## config.mk

```make
export PLATFORM = ihp-sg13g2
export DESIGN_NAME = ras_ctrl
export DESIGN_NICKNAME = d
export VERILOG_FILES = /design/src/rtl/ras_ctrl.sv
export SDC_FILE = /design/constraint.sdc
export NUM_CORES = 1
export LEC_CHECK = 0
export ABC_AREA = 0
export BUFFER_PORTS_ARGS = -buffer_cell sg13g2_buf_2
export CAP_MARGIN = 20
export CORE_MARGIN = 35
export CORE_UTILIZATION = 50
export DETAILED_ROUTE_END_ITERATION = 8
export GPL_TIMING_DRIVEN = 0
export PLACE_DENSITY = 0.81
export SKIP_LAST_GASP = 1
export SLEW_MARGIN = 20
export SYNTH_ARGS = -nofsm -noshare
export SYNTH_HDL_FRONTEND = slang
export SYNTH_SLANG_ARGS = --single-unit
```

## constraint.sdc

```tcl
create_clock -name clk -period 2.45 [get_ports clk]
set_input_delay 0.3675 -clock clk [delete_from_list [all_inputs] [get_ports clk]]
set_output_delay 0.3675 -clock clk [all_outputs]
set_load 0.05 [all_outputs]
```

## src/rtl/ras_ctrl.sv

```systemverilog
`default_nettype none
// ============================================================================
// Module  : ras_ctrl
// Brief   : Speculative return-address-stack controller with commit/flush
//           recovery. Optional macro: RAS_UNDERFLOW_GUARD_EN.
// Revision: 1.0
// ============================================================================
module ras_ctrl #(
    parameter int WIDTH        = 32,
    parameter int ADDR_WIDTH   = 10,
    parameter int MAX_INFLIGHT = 16
) (
    input  logic                              clk,
    input  logic                              reset,
    input  logic                              req_valid,
    output logic                              req_ready,
    input  logic                              req_call,
    input  logic                              req_ret,
    input  logic [WIDTH-1:0]                  req_data,
    input  logic                              commit_i,
    input  logic                              flush,
    output logic                              trigger,
    output logic                              push_o,
    output logic                              pop_o,
    output logic [WIDTH-1:0]                  data_o,
    output logic [ADDR_WIDTH-1:0]             addr_o,
    output logic                              commit,
    output logic                              stage_flush,
    output logic [ADDR_WIDTH-1:0]             tos_addr,
    output logic [$clog2(MAX_INFLIGHT):0]     inflight
);

    localparam int IW = $clog2(MAX_INFLIGHT) + 1;
    localparam int PW = (MAX_INFLIGHT > 1) ? $clog2(MAX_INFLIGHT) : 1;
    localparam logic [ADDR_WIDTH:0]   DEPTH_MAX = {1'b1, {ADDR_WIDTH{1'b0}}};
    localparam logic [ADDR_WIDTH:0]   DEPTH_ONE = (ADDR_WIDTH+1)'(1);
    localparam logic [ADDR_WIDTH-1:0] PTR_ONE   = ADDR_WIDTH'(1);
    localparam logic [1:0] D_ZERO = 2'b00;
    localparam logic [1:0] D_INC  = 2'b01;
    localparam logic [1:0] D_DEC  = 2'b11;

    typedef enum logic {RUN = 1'b0, RECOVER = 1'b1} state_t;

    state_t                  state_q, state_d;
    logic [ADDR_WIDTH-1:0]   spec_ptr_q, spec_ptr_d, com_ptr_q, com_ptr_d;
    logic [ADDR_WIDTH:0]     spec_depth_q, spec_depth_d, com_depth_q, com_depth_d;
    logic [IW-1:0]           inflight_q, inflight_d;
    logic [PW-1:0]           rd_q, rd_d, wr_q, wr_d;
    logic [1:0]              fifo_q [MAX_INFLIGHT];
    logic                    trigger_q, trigger_d, push_q, push_d, pop_q, pop_d;
    logic [WIDTH-1:0]        data_q, data_d;
    logic [ADDR_WIDTH-1:0]   addr_q, addr_d;
    logic                    fifo_we;
    logic                    accept, op_valid, eff_ret;
    logic [1:0]              delta;

    function automatic logic [ADDR_WIDTH-1:0] ptr_add(input logic [ADDR_WIDTH-1:0] p,
                                                      input logic [1:0] dl);
        case (dl)
            D_INC:   ptr_add = p + PTR_ONE;
            D_DEC:   ptr_add = p - PTR_ONE;
            default: ptr_add = p;
        endcase
    endfunction

    function automatic logic [ADDR_WIDTH:0] depth_add(input logic [ADDR_WIDTH:0] d,
                                                      input logic [1:0] dl);
        case (dl)
            D_INC:   depth_add = (d == DEPTH_MAX) ? d : d + DEPTH_ONE;
            D_DEC:   depth_add = (d == '0) ? d : d - DEPTH_ONE;
            default: depth_add = d;
        endcase
    endfunction

    function automatic logic [PW-1:0] idx_inc(input logic [PW-1:0] i);
        idx_inc = (i == PW'(MAX_INFLIGHT - 1)) ? '0 : i + PW'(1);
    endfunction

    assign req_ready   = (inflight_q < IW'(MAX_INFLIGHT)) && !flush && (state_q == RUN);
    assign commit      = (state_q == RUN) && commit_i && (inflight_q != '0);
    assign stage_flush = (state_q == RECOVER);
    assign accept      = req_valid && req_ready;
    assign op_valid    = accept && (req_call || req_ret);
`ifdef RAS_UNDERFLOW_GUARD_EN
    // A ret on an empty stack is neutralised so the pointer cannot underflow.
    assign eff_ret     = req_ret && (spec_depth_q != '0);
`else
    assign eff_ret     = req_ret;
`endif
    assign delta = (req_call && !eff_ret) ? D_INC :
                   (!req_call && eff_ret) ? D_DEC : D_ZERO;

    always_comb begin
        state_d      = state_q;
        spec_ptr_d   = spec_ptr_q;
        com_ptr_d    = com_ptr_q;
        spec_depth_d = spec_depth_q;
        com_depth_d  = com_depth_q;
        inflight_d   = inflight_q;
        rd_d         = rd_q;
        wr_d         = wr_q;
        trigger_d    = 1'b0;
        push_d       = 1'b0;
        pop_d        = 1'b0;
        data_d       = data_q;
        addr_d       = addr_q;
        fifo_we      = 1'b0;

        if (commit) begin
            com_ptr_d   = ptr_add(com_ptr_q, fifo_q[rd_q]);
            com_depth_d = depth_add(com_depth_q, fifo_q[rd_q]);
            rd_d        = idx_inc(rd_q);
        end

        if (flush) begin
            // Restore uses the post-commit view so a same-cycle retire survives.
            state_d      = RECOVER;
            spec_ptr_d   = com_ptr_d;
            spec_depth_d = com_depth_d;
            inflight_d   = '0;
            rd_d         = '0;
            wr_d         = '0;
        end else if (state_q == RECOVER) begin
            state_d = RUN;
        end else begin
            if (op_valid) begin
                trigger_d    = 1'b1;
                push_d       = req_call;
                pop_d        = eff_ret;
                data_d       = req_data;
                addr_d       = (delta == D_INC) ? spec_ptr_q : spec_ptr_q - PTR_ONE;
                spec_ptr_d   = ptr_add(spec_ptr_q, delta);
                spec_depth_d = depth_add(spec_depth_q, delta);
                fifo_we      = 1'b1;
                wr_d         = idx_inc(wr_q);
            end
            inflight_d = inflight_q + IW'(op_valid) - IW'(commit);
        end
    end

    always_ff @(posedge clk or posedge reset) begin
        if (reset) begin
            state_q      <= RUN;
            spec_ptr_q   <= '0;
            com_ptr_q    <= '0;
            spec_depth_q <= '0;
            com_depth_q  <= '0;
            inflight_q   <= '0;
            rd_q         <= '0;
            wr_q         <= '0;
            trigger_q    <= 1'b0;
            push_q       <= 1'b0;
            pop_q        <= 1'b0;
            data_q       <= '0;
            addr_q       <= '0;
        end else begin
            state_q      <= state_d;
            spec_ptr_q   <= spec_ptr_d;
            com_ptr_q    <= com_ptr_d;
            spec_depth_q <= spec_depth_d;
            com_depth_q  <= com_depth_d;
            inflight_q   <= inflight_d;
            rd_q         <= rd_d;
            wr_q         <= wr_d;
            trigger_q    <= trigger_d;
            push_q       <= push_d;
            pop_q        <= pop_d;
            data_q       <= data_d;
            addr_q       <= addr_d;
        end
    end

    // Delta storage needs no reset: occupancy is tracked by inflight and the indices.
    always_ff @(posedge clk) begin
        if (fifo_we) begin
            fifo_q[wr_q] <= delta;
        end
    end

    assign trigger  = trigger_q;
    assign push_o   = push_q;
    assign pop_o    = pop_q;
    assign data_o   = data_q;
    assign addr_o   = addr_q;
    assign tos_addr = spec_ptr_q - PTR_ONE;
    assign inflight = inflight_q;

endmodule
`default_nettype wire
```

== Word-level counts from Yosys, hierarchy flattened ==
Memory sizes are Yosys's and may differ from the RTL's.
Cells that the tools add are included.
W data, S select, Z words.
Storage, ports and cells
  register bits: 79
  bits in writable memories: 32
  bits of input ports: 39
  output and inout port bits: 63
  logic and storage cells: 79
  memories kept: 1
Memories
  fifo_q: depth 16, bits a word 2, read ports 1, clocked after memory_dff 0, wr ports 1, RTL line 49  | logic [1:0] fifo_q [MAX_INFLIGHT];
Operators by class
  $add $sub $neg: 8
  magnitude comparators: 1
  eq/ne operators: 7
  muxes and demuxes: 30
  bitwise operators: 2
  reduce and logical (&&, ||, !) cells: 19
Operators with widths (count)
  $mux W10: 5
  $pmux W10 S2: 2
  $mux W4: 7
  $add A10 B1 Y10 const B: 2
  $sub A10 B1 Y10 const B: 2
  $mux W1: 12
  $mux W5: 2
  $add A4 B1 Y4 const B: 2
  $eq A4 B4 Y1 const B: 2
  $logic_and A1 B1 Y1: 8
  $reduce_and A3 Y1: 2
  $add A5 B1 Y5: 1
  $lt A5 B5 Y1 const B: 1
  $reduce_bool A5 Y1: 1
  $sub A5 B1 Y5: 1
  $eq A2 B1 Y1 const B: 2
  $eq A2 B2 Y1 const B: 2
  $mux W2: 2
  $reduce_bool A2 Y1: 2
  $logic_not A1 Y1: 3
  $reduce_bool A3 Y1: 1
  $ne A2 B2 Y1 const B: 1
  $not A1 Y1: 2
  $reduce_and A2 Y1: 1
  $logic_or A1 B1 Y1: 1

== Depth between registers and ports, before layout ==
Gate-level depths: netlist (run 1).
  depth after elaboration: 10
  mapped depth: 11
  depth with buffers taken out: 8

== Worst setup path before layout (run 1) ==
OpenSTA, ideal clock, no wires.
  path type: input to register
  start: input flush
  end: memory fifo_q[13][0]
  setup time: 0.122 ns
  data arrival time: 1.630 ns
  required time: 2.328 ns
  path slack: 0.697 ns
  stages on the path: 11
  path buffers: 4
  path through: buf_4 -> nor3_2 -> and2_1 -> buf_4 -> nand2b_2 -> inv_2 -> buf_8 -> nand3_1 -> buf_2 -> nor2_2 -> mux2_1
Between the ends
  word-level cells in the longest chain between the ends: 10
RTL lines
  start: declaration: RTL line 21  | input logic flush,
  $logic_not A1 Y1: RTL line 79  | assign req_ready = (inflight_q < IW'(MAX_INFLIGHT)) && !flush && (state_q == RUN);
  $logic_and A1 B1 Y1 (2 in series): RTL line 79
  net req_ready: RTL line 16  | output logic req_ready,
  $logic_and A1 B1 Y1: RTL line 82  | assign accept = req_valid && req_ready;
  $logic_and A1 B1 Y1: RTL line 83  | assign op_valid = accept && (req_call || req_ret);
  $mux W1: RTL line 126  | if (op_valid) begin
  $mux W1: RTL line 123  | end else if (state_q == RECOVER) begin
  $mux W1: RTL line 115  | if (flush) begin
  $mux W1: RTL line 175  | if (fifo_we) begin
  $mux W1 (not written as such): RTL line 176  | fifo_q[wr_q] <= delta;
  end: declaration: RTL line 49
The timed path passes the listed nets, and every way through them passes these cells.

== Worst setup path after layout (run 1) ==
  start: register spec_ptr_q[1]
  end: output tos_addr[9]
Between the ends
  word-level cells in the longest chain between the ends: 1
RTL lines
  start: declaration: RTL line 45  | logic [ADDR_WIDTH-1:0] spec_ptr_q, spec_ptr_d, com_ptr_q, com_ptr_d;
  start signal: assignment: RTL line 158  | spec_ptr_q <= spec_ptr_d;
  $sub A10 B1 Y10: RTL line 185  | assign tos_addr = spec_ptr_q - PTR_ONE;
  end: declaration: RTL line 29  | output logic [ADDR_WIDTH-1:0] tos_addr,
Every way passes these cells.

==> qor.yml, run 1 <==
status: "complete, but fails checks"
violations: "max-fanout violations"
critical_path_class: "register to output port"
grt-ovfl-total: 0
arrival_ns: 1.85
io_buffers: 100
ios: 102
start_util_pct: 52.3
cap_violations: 0
post-route-util_pct: 62.5
first_global_vias: 4993
pre_cts_ws_ns: 0.196
die_w_um: 220
cts.reportedPaths.clkPinSlew_ns: 0.03
worst_slack_ns: 0.237
syn_area_mm2: 0.0112
dp_hpwl_um: 19600
slew_viol_final: 0
yosysMostFrequentCell: "dfrbpq_1"
yosysTopAreaCell: "dfrbpq_1"
taps: 0
drc: 0
r2r_slack_ns: 0.38
track_usage_pct: 6.57
antenna_left: 0
ctsLongestPathBuffers: 2
grt_first_pass_wirelength_um: 36400
synth_cell_types: 42
crit_path_frequent_cell: "nor2b_2"
critPathBufInv: 4
numCtsBuffers: 17
wl_per_cell_um: 31.0
antenna_found_initial: 0
crit_slowest_cell: "or4_1"
dp_cells: 763
fin_crit_sh_pct: 90.3
endpoint_kind: "output port"
cts_resized: 0
slew_headroom_pct: 87.4
tightest_slew_ns: 0.317
drv_fanout: 1
clock_skew_ns: 0.00257
nNetsFinal: 821
place_congestion: 0.593
ys_top_cells_by_count: "dfrbpq_1, mux2_1, nor2_1"
ys_warn_count: 1
area_delta_synth_final_pct: 19.6
crit_path_max_incr_delay_ns: 0.23
min_period_ns: 2.21
post_drt_via_cell_ratio: 6.46
start_kind: "register"
instances_no_fill: 781
rows: 38
grt_start_max_net_pins: 17
core_mm2: 0.0214
timing.hold.ws_ns: 0.167
synth.area.top_cells: "dfrbpq_1, mux2_1, nor2_1"
cp.required_ns: 2.08
finalSetupViolations: 0
max_clock_freq_mhz: 452
leakage_nw: 598
vias: 5045
drive_above_1_share_pct: 25.0
hp-class: "primary input to register"
cts_tree: "built"
vdd_ir_drop_max_mv: 5.87
cp_max_fo: 8
postCtsSetupBuffers: 0
fp.dieH_um: 220
power_density_mw_per_mm2: 475
dr.pass1.iters: 5
cts_hold_buf: 0
htree_levels: 4
crit_chain: "buf_8, buf_1, or4_1, buf_4, nor3_2, nor2b_2, nor2b_2, xor2_1, buf_2"
clockRootBuffer: "buf_8"
synth_top_area_share_pct: 48.5
ys_seq_area_share_pct: 48.5
synth_flop_cell: "dfrbpq_1"
routed_wirelength_um: 24200
drtIter0Drc: 265
clock_sinks: 111
die_area_mm2: 0.0483
postSynthRegisterBits: 111
n_antenna_cell: 0
crit_family: "simple AND/OR/NAND/NOR gates"
hold_violations: 0
netlist_instances: 590
grt_setup_unrepaired: "false"
syn_area_per_cell_um2: 19.0
worstSkewPairLatency_ns: 0.30
p_total_mw: 6.37
## layout by cell type (no fill, tap or decap), types with 7 or more instances in the layout
cell type	instances
tiehi	32
a21oi_1	9
mux2_1	70
nor4_2	12
or2_1	8
buf_4	8
nand3_1	25
a221oi_1	9
buf_8	13
nor2_1	51
buf_16	19
or3_1	9
buf_1	58
a22oi_1	17
xnor2_1	21
buf_2	115
nor3_1	7
nand2_1	33
inv_1	22
nand2b_1	10
o21ai_1	35
xor2_1	14
nand4_1	7
dfrbpq_1	111
and2_1	12
## final timing paths
| check | startpoint | end | depth (start not counted) |
|---|---|---|---|
| worst max register to register | rd_q[0] | spec_ptr_q[3] | 13 |
| max in group asynchronous | reset | data_o[23] | 5 |
| min in group asynchronous | reset | com_ptr_q[5] | 3 |
| worst min-delay path | flush | stage_flush | 1 |
| worst min register to register | fifo_q[14][1] | fifo_q[14][1] | 2 |
| worst max-delay path | spec_ptr_q[1] | tos_addr[9] | 9 |
## cells by family (layout without fill, tap and decap cells)
group	Yosys count	count (layout)	share of synthesized area [%]
flops	111	111	48.5
simple gates	212	212	18.7
xor+xnor	35	35	4.53
other cells	1	32	0.0648
compound gates	79	79	7.44
buf+inv	77	237	8.18
mux	75	75	12.5
## power breakdown
part | switching (mW) | internal [mW] | total (mW)
clock | 0.501 | 0.978 | 1.48
sequential | 0.119 | 2.90 | 3.01
combinational | 1.20 | 0.678 | 1.87
total | 1.82 | 4.55 | 6.37
## per-stage QoR
step | instance area [um2] | setup TNS, ns
6_report | 13400 | 0
2_1_floorplan | 11400 | 0
3_3_place_gp | 12300 | -0.414
5_1_grt | 13400 | 0
3_5_place_dp | 12600 | 0
4_1_cts | 13400 | 0
## flip-flops by register name, indices dropped and copies added (netlist names)
signal / flops
push_o: 1
trigger: 1
stage_flush: 1
com_ptr_q: 10
pop_o: 1
wr_q: 4
data_o: 32
rd_q: 4
fifo_q: 32
addr_o: 10
inflight: 5
spec_ptr_q: 10
## cell type report
cell class                      instances  area [um2]
Buffer                                 54         787
Clock buffer                           17         749
Clock inverter                          1        5.44
Fill cell                            1049        8040
Inverter                               23         129
Multi-Input combinational cell        401        4850
Sequential cell                       111        5440
Tie cell                               32         232
Timing Repair Buffer                  142        1210
## metal layers
layer	vias up	GRT usage [%]	wire, um
Metal5	-	0	0
Metal4	0	0.0624	1060
Metal3	161	10.6	11000
Metal2	2403	16.2	12100
Metal1	2481	-	-
Note: power is estimated with default switching activity, not from simulation.
==> run 2: changes to the inputs <==
--- a/config.mk
+++ b/config.mk
@@ -8,7 +8,7 @@
 export ABC_AREA = 0
 export BUFFER_PORTS_ARGS = -buffer_cell sg13g2_buf_2
 export CAP_MARGIN = 20
-export CORE_MARGIN = 35
+export CORE_MARGIN = 22
 export CORE_UTILIZATION = 50
 export DETAILED_ROUTE_END_ITERATION = 8
 export GPL_TIMING_DRIVEN = 0
==> run 2 against run 1 <==
  * Count of clock-buffer cells in the layout unchanged
  * Clock power barely moved
  * Critical path type unchanged
  * The run still ends with max-fanout violations unresolved
  * Routed wire length fell by 5.0%
==> qor.yml, run 2 (same netlist as run 1, synthesis figures left out) <==
status: "complete, but fails checks"  # unchanged
violations: "max-fanout violations"  # unchanged
nNetsFinal: 821  # unchanged
ctsLongestPathBuffers: 2  # unchanged
instances_no_fill: 781  # unchanged
cp.required_ns: 2.08  # about the same
dp_hpwl_um: 18200  # was 19600 um
htree_levels: 4  # unchanged
area_delta_synth_final_pct: 19.6  # unchanged
min_period_ns: 2.22  # was 2.21 ns
cts_resized: 0  # unchanged
place_congestion: 0.552  # was 0.593
track_usage_pct: 8.21  # was 6.57%
crit_slowest_cell: "or4_1"  # unchanged
clock_sinks: 111  # unchanged
drc: 0  # unchanged
leakage_nw: 644  # was 598 nW
antenna_found_initial: 0  # unchanged
vias: 5002  # was 5045
r2r-start: "rd_q[0]"  # unchanged
crit_path_max_incr_delay_ns: 0.23  # about the same
layout_commonest_cell: "buf_2"  # unchanged
ios: 102  # unchanged
vdd_ir_drop_max_mv: 11.0  # was 5.87 mV
cts_hold_buf: 0  # unchanged
finalSetupViolations: 0  # unchanged
cts_tree: "built"  # unchanged
final_cell_mix: "buf_2, dfrbpq_1, mux2_1, buf_1, nor2_1"  # unchanged
metal4_length_um: 1030  # was 1060 um
hp-class: "primary input to register"  # unchanged
fin_tns_setup_ns: 0  # unchanged
antenna_left: 0  # unchanged
min_from: "flush"  # unchanged
dr.pass1.iters: 5  # unchanged
critical_path_class: "register to output port"  # unchanged
drtIter0Drc: 303  # was 265
arrival_ns: 1.85  # about the same
cp_max_fo: 8  # unchanged
slew_viol_final: 0  # unchanged
grt-ovfl-total: 0  # unchanged
postCtsSetupBuffers: 0  # unchanged
fin_crit_sh_pct: 90.5  # was 90.3%
fp.dieH_um: 194  # was 220 um
post-route-util_pct: 60.9  # was 62.5%
io_buffers: 100  # unchanged
taps: 0  # unchanged
core_mm2: 0.0220  # was 0.0214 mm2
clock_skew_ns: 0.00421  # was 0.00257 ns
hold_violations: 0  # unchanged
first_global_vias: 5003  # was 4993
dp_cells: 763  # unchanged
drt-metal2-wl_um: 11700  # was 12100 um
routed_wirelength_um: 23000  # was 24200 um
power_density_mw_per_mm2: 474  # was 475 mW/mm2
numCtsBuffers: 17  # unchanged
rows: 39  # was 38
crit_chain: "buf_8, buf_1, or4_1, buf_4, nor3_2, nor2b_2, nor2b_2, xor2_1, buf_2"  # unchanged
crit_start: "spec_ptr_q[1]"  # unchanged
start_kind: "register"  # unchanged
drv_fanout: 1  # unchanged
grt_start_max_net_pins: 17  # unchanged
grt_setup_unrepaired: "false"  # unchanged
n_antenna_cell: 0  # unchanged
dr_wl_metal3_um: 10200  # was 11000 um
crit_path_frequent_cell: "nor2b_2"  # unchanged
drive_above_1_share_pct: 25.0  # unchanged
wl_per_cell_um: 29.5  # was 31.0 um
die_w_um: 194  # was 220 um
worstSkewPairLatency_ns: 0.30  # about the same
max_clock_freq_mhz: 451  # was 452 MHz
cap_violations: 0  # unchanged
n_fill_cell: 1054  # was 1049
clockRootBuffer: "buf_8"  # unchanged
tightest_slew_ns: 0.298  # was 0.317 ns
start_util_pct: 50.9  # was 52.3%
cts.reportedPaths.clkPinSlew_ns: 0.03  # about the same
slew_headroom_pct: 88.1  # was 87.4%
endpoint_kind: "output port"  # unchanged
post_drt_via_cell_ratio: 6.40  # was 6.46
die_area_mm2: 0.0375  # was 0.0483 mm2
grt_first_pass_wirelength_um: 34700  # was 36400 um
==> run 2: cell counts in the layout (fill, tap and decap cells not counted) <==
No cell type changed its count.
==> run 2: cell type report <==
type / instances / area (um2) / area share [%]
inverters: 23 / 129 / 0.961
multi-input cells: 401 / 4850 / 36.2
repair buffers: 142 / 1210 / 9.05
plain buffers: 54 / 787 / 5.88
clock inverters: 1 / 5.44 / 0.0406
clock buffers: 17 / 749 / 5.59
tie cells: 32 / 232 / 1.73
flip-flops and latches: 111 / 5440 / 40.6
==> run 2: final timing paths <==
kind	endpoint	slack, ns	cells after the start
hold reg to reg	addr_o[1]	0.28	2
hold / removal	stage_flush	0.17	1
max in group asynchronous	inflight[2]	1.16	7
setup / recovery	tos_addr[9]	0.23	9
min in group asynchronous	spec_ptr_q[7]	0.60	4
setup reg to reg	spec_ptr_q[5]	0.37	13
==> run 2: stage by stage <==
| stage | area [um2] | hold WS, ns | setup WS (ns) | total power [mW] |
|---|---|---|---|---|
| detailed placement | 12600 | 0.278 | 0.211 | 4.87 |
| CTS | 13400 | 0.150 | 0.212 | 6.36 |
| finish | 13400 | 0.166 | 0.232 | 6.34 |
| global route | 13400 | 0.130 | 0.105 | 6.56 |
| global placement | 12300 | 0.272 | -0.0236 | 4.80 |
| floorplan | 11400 | 0.262 | 0.503 | 4.36 |
==> run 2: layer usage <==
layer   share of wire (%)  global-route usage, %
Metal3                 45                   12.5
Metal5               0.15                      0
Metal4                4.5                  0.243
Metal2                 51                   21.1
==> run 2: power by group <==
part           switching (mW)  internal [mW]
Clock                   0.501          0.978
Sequential              0.121           2.90
Combinational            1.17          0.677
Total                    1.79           4.55
==> run 2: critical path, delay by kind of cell, from the launching register on <==
family                 cells  cell delay [ns]
flip-flops                 1             0.18
AND/OR/NAND/NOR            4             0.78
buffers and inverters      4             0.47
XOR/XNOR                   1             0.11
==> run 3: changes to the inputs <==
--- a/config.mk
+++ b/config.mk
@@ -13,6 +13,7 @@
 export DETAILED_ROUTE_END_ITERATION = 8
 export GPL_TIMING_DRIVEN = 0
 export PLACE_DENSITY = 0.81
+export SETUP_SLACK_MARGIN = 0.3
 export SKIP_LAST_GASP = 1
 export SLEW_MARGIN = 20
 export SYNTH_ARGS = -nofsm -noshare
==> run 3 against run 2 <==
  * The flow still finishes with violations (max-fanout violations)
  * Die area unchanged
  * Combinational power about the same
  * Clock skew up 0.00062 ns
  * Count of clock-buffer cells in the layout unchanged
  * Non-clock buffer count rose by 2
  * Sequential cell count stayed put
  * Largest cell class unchanged
==> qor.yml, run 3 (same netlist as run 1, synthesis figures left out) <==
dp_cells: 763  # unchanged
reg2regPathDepth: 12  # was 13
timing.hold.ws_ns: 0.167  # was 0.166 ns
use_metal3_pct: 12.5  # about the same
critical_path_class: "register to output port"  # unchanged
slew_headroom_pct: 88.1  # about the same
post-route-util_pct: 61.0  # was 60.9%
clockRootBuffer: "buf_8"  # unchanged
metal2_usage_pct: 21.1  # about the same
hold_depth: 1  # unchanged
n_fill_cell: 1055  # was 1054
final_cell_mix: "buf_2, dfrbpq_1, mux2_1, buf_1, nor2_1"  # unchanged
busiest_layer: "Metal2"  # unchanged
io_buffers: 100  # unchanged
r2r_slack_ns: 0.44  # was 0.37 ns
fin_crit_sh_pct: 83.0  # was 90.5%
cp.required_ns: 2.08  # about the same
cp_max_fo: 8  # unchanged
start_util_pct: 50.9  # unchanged
slew_viol_final: 0  # unchanged
rows: 39  # unchanged
cts.reportedPaths.clkPinSlew_ns: 0.03  # about the same
finalSetupViolations: 0  # unchanged
antenna_found_initial: 0  # unchanged
cts_tree: "built"  # unchanged
track_usage_pct: 8.21  # about the same
first_global_vias: 5007  # was 5003
numCtsBuffers: 17  # unchanged
vias: 5065  # was 5002
seq_area_mm2: 0.00544  # unchanged
fp.dieH_um: 194  # unchanged
layout_commonest_cell: "buf_2"  # unchanged
fin_area_mm2: 0.0134  # about the same
placed_area_mm2: 0.0126  # unchanged
place_congestion: 0.552  # unchanged
die_w_um: 194  # unchanged
leakage_nw: 642  # was 644 nW
clock_sinks: 111  # unchanged
ctsLongestPathBuffers: 2  # unchanged
instances_no_fill: 783  # was 781
drv_fanout: 1  # unchanged
violations: "max-fanout violations"  # unchanged
tightest_slew_ns: 0.299  # was 0.298 ns
grt-ovfl-total: 0  # unchanged
dp_hpwl_um: 18200  # unchanged
drtIter0Drc: 331  # was 303
hp-class: "primary input to register"  # unchanged
taps: 0  # unchanged
clock_skew_ns: 0.00484  # was 0.00421 ns
n_antenna_cell: 0  # unchanged
grt_start_max_net_pins: 17  # unchanged
endpoint_kind: "output port"  # unchanged
status: "complete, but fails checks"  # unchanged
drc: 0  # unchanged
drive_above_1_share_pct: 25.0  # about the same
worstSkewPairLatency_ns: 0.30  # about the same
dr.pass1.iters: 5  # unchanged
grt_first_pass_wirelength_um: 34800  # was 34700 um
nNetsFinal: 823  # was 821
routed_wirelength_um: 23000  # about the same
hold_violations: 0  # unchanged
antenna_left: 0  # unchanged
grt_setup_unrepaired: "false"  # unchanged
arrival_ns: 1.67  # was 1.85 ns
area_delta_synth_final_pct: 19.8  # was 19.6%
start_kind: "register"  # unchanged
htree_levels: 4  # unchanged
vdd_ir_drop_max_mv: 11.3  # was 11.0 mV
global_route.usage.metal4_pct: 0.243  # unchanged
post_drt_via_cell_ratio: 6.47  # was 6.40
cap_violations: 0  # unchanged
ios: 102  # unchanged
max_clock_freq_mhz: 492  # was 451 MHz
die_area_mm2: 0.0375  # unchanged
multi_input_area_mm2: 0.00485  # unchanged
wl_per_cell_um: 29.3  # was 29.5 um
core_mm2: 0.0220  # unchanged
power_density_mw_per_mm2: 474  # about the same
min_period_ns: 2.03  # was 2.22 ns
==> run 3: cell type report <==
cell class | instances | area share (%)
sequential | 111 | 40.5
tie | 32 | 1.73
timing repair buffer | 144 | 9.19
multi-input combinational | 401 | 36.1
clock inverter | 1 | 0.0406
clock buffer | 17 | 5.58
buffer | 54 | 5.87
inverter | 23 | 0.960
==> run 3: where the power goes <==
part	switching (mW)	internal [mW]
sequential	0.121	2.90
clock	0.499	0.978
combinational	1.18	0.688
total	1.80	4.56
==> run 3: final timing paths <==
path	startpoint	to
max reg2reg	rd_q[2]	spec_ptr_q[6]
max	spec_ptr_q[1]	tos_addr[9]
min	flush	stage_flush
min in group asynchronous	reset	spec_ptr_q[7]
max in group asynchronous	reset	inflight[2]
min reg2reg	addr_o[1]	addr_o[1]
==> run 3: per-layer routing <==
| layer | vias to the layer above | wire [um] |
|---|---|---|
| Metal1 | 2481 | - |
| Metal2 | 2390 | 11400 |
| Metal3 | 192 | 10300 |
| Metal4 | 2 | 1240 |
| Metal5 | - | 12 |
==> run 3: repair_timing <==
| item | 4_1_cts | 5_1_grt |
|---|---|---|
| cloned | 0 | 0 |
| hold buffers | 0 | 0 |
| endpoints found under the setup margin | 1 | 5 |
| endpoints found under the hold margin | 0 | 0 |
| gates resized for setup | 0 | 2 |
| pin swaps | 1 | 0 |
| setup buffers | 1 | 1 |
==> run 3: metrics by stage <==
step	total power, mW	setup TNS [ns]	setup slack, ns
6_report	6.36	0	0.416
5_1_grt	6.58	0	0.302
4_1_cts	6.37	0	0.342
3_5_place_dp	4.87	0	0.211
3_3_place_gp	4.80	-0.585	-0.0236
2_1_floorplan	4.36	0	0.503
==> run 3: critical path, stage by stage, from the launching register on <==
cell and delay, ns:
dfrbpq_1 0.19, buf_8 0.08, buf_1 0.14, or4_1 0.23, buf_4 0.10, nor3_2 0.10, nor2b_2 0.13, nor2b_2 0.14
xor2_1 0.12, buf_4 0.15
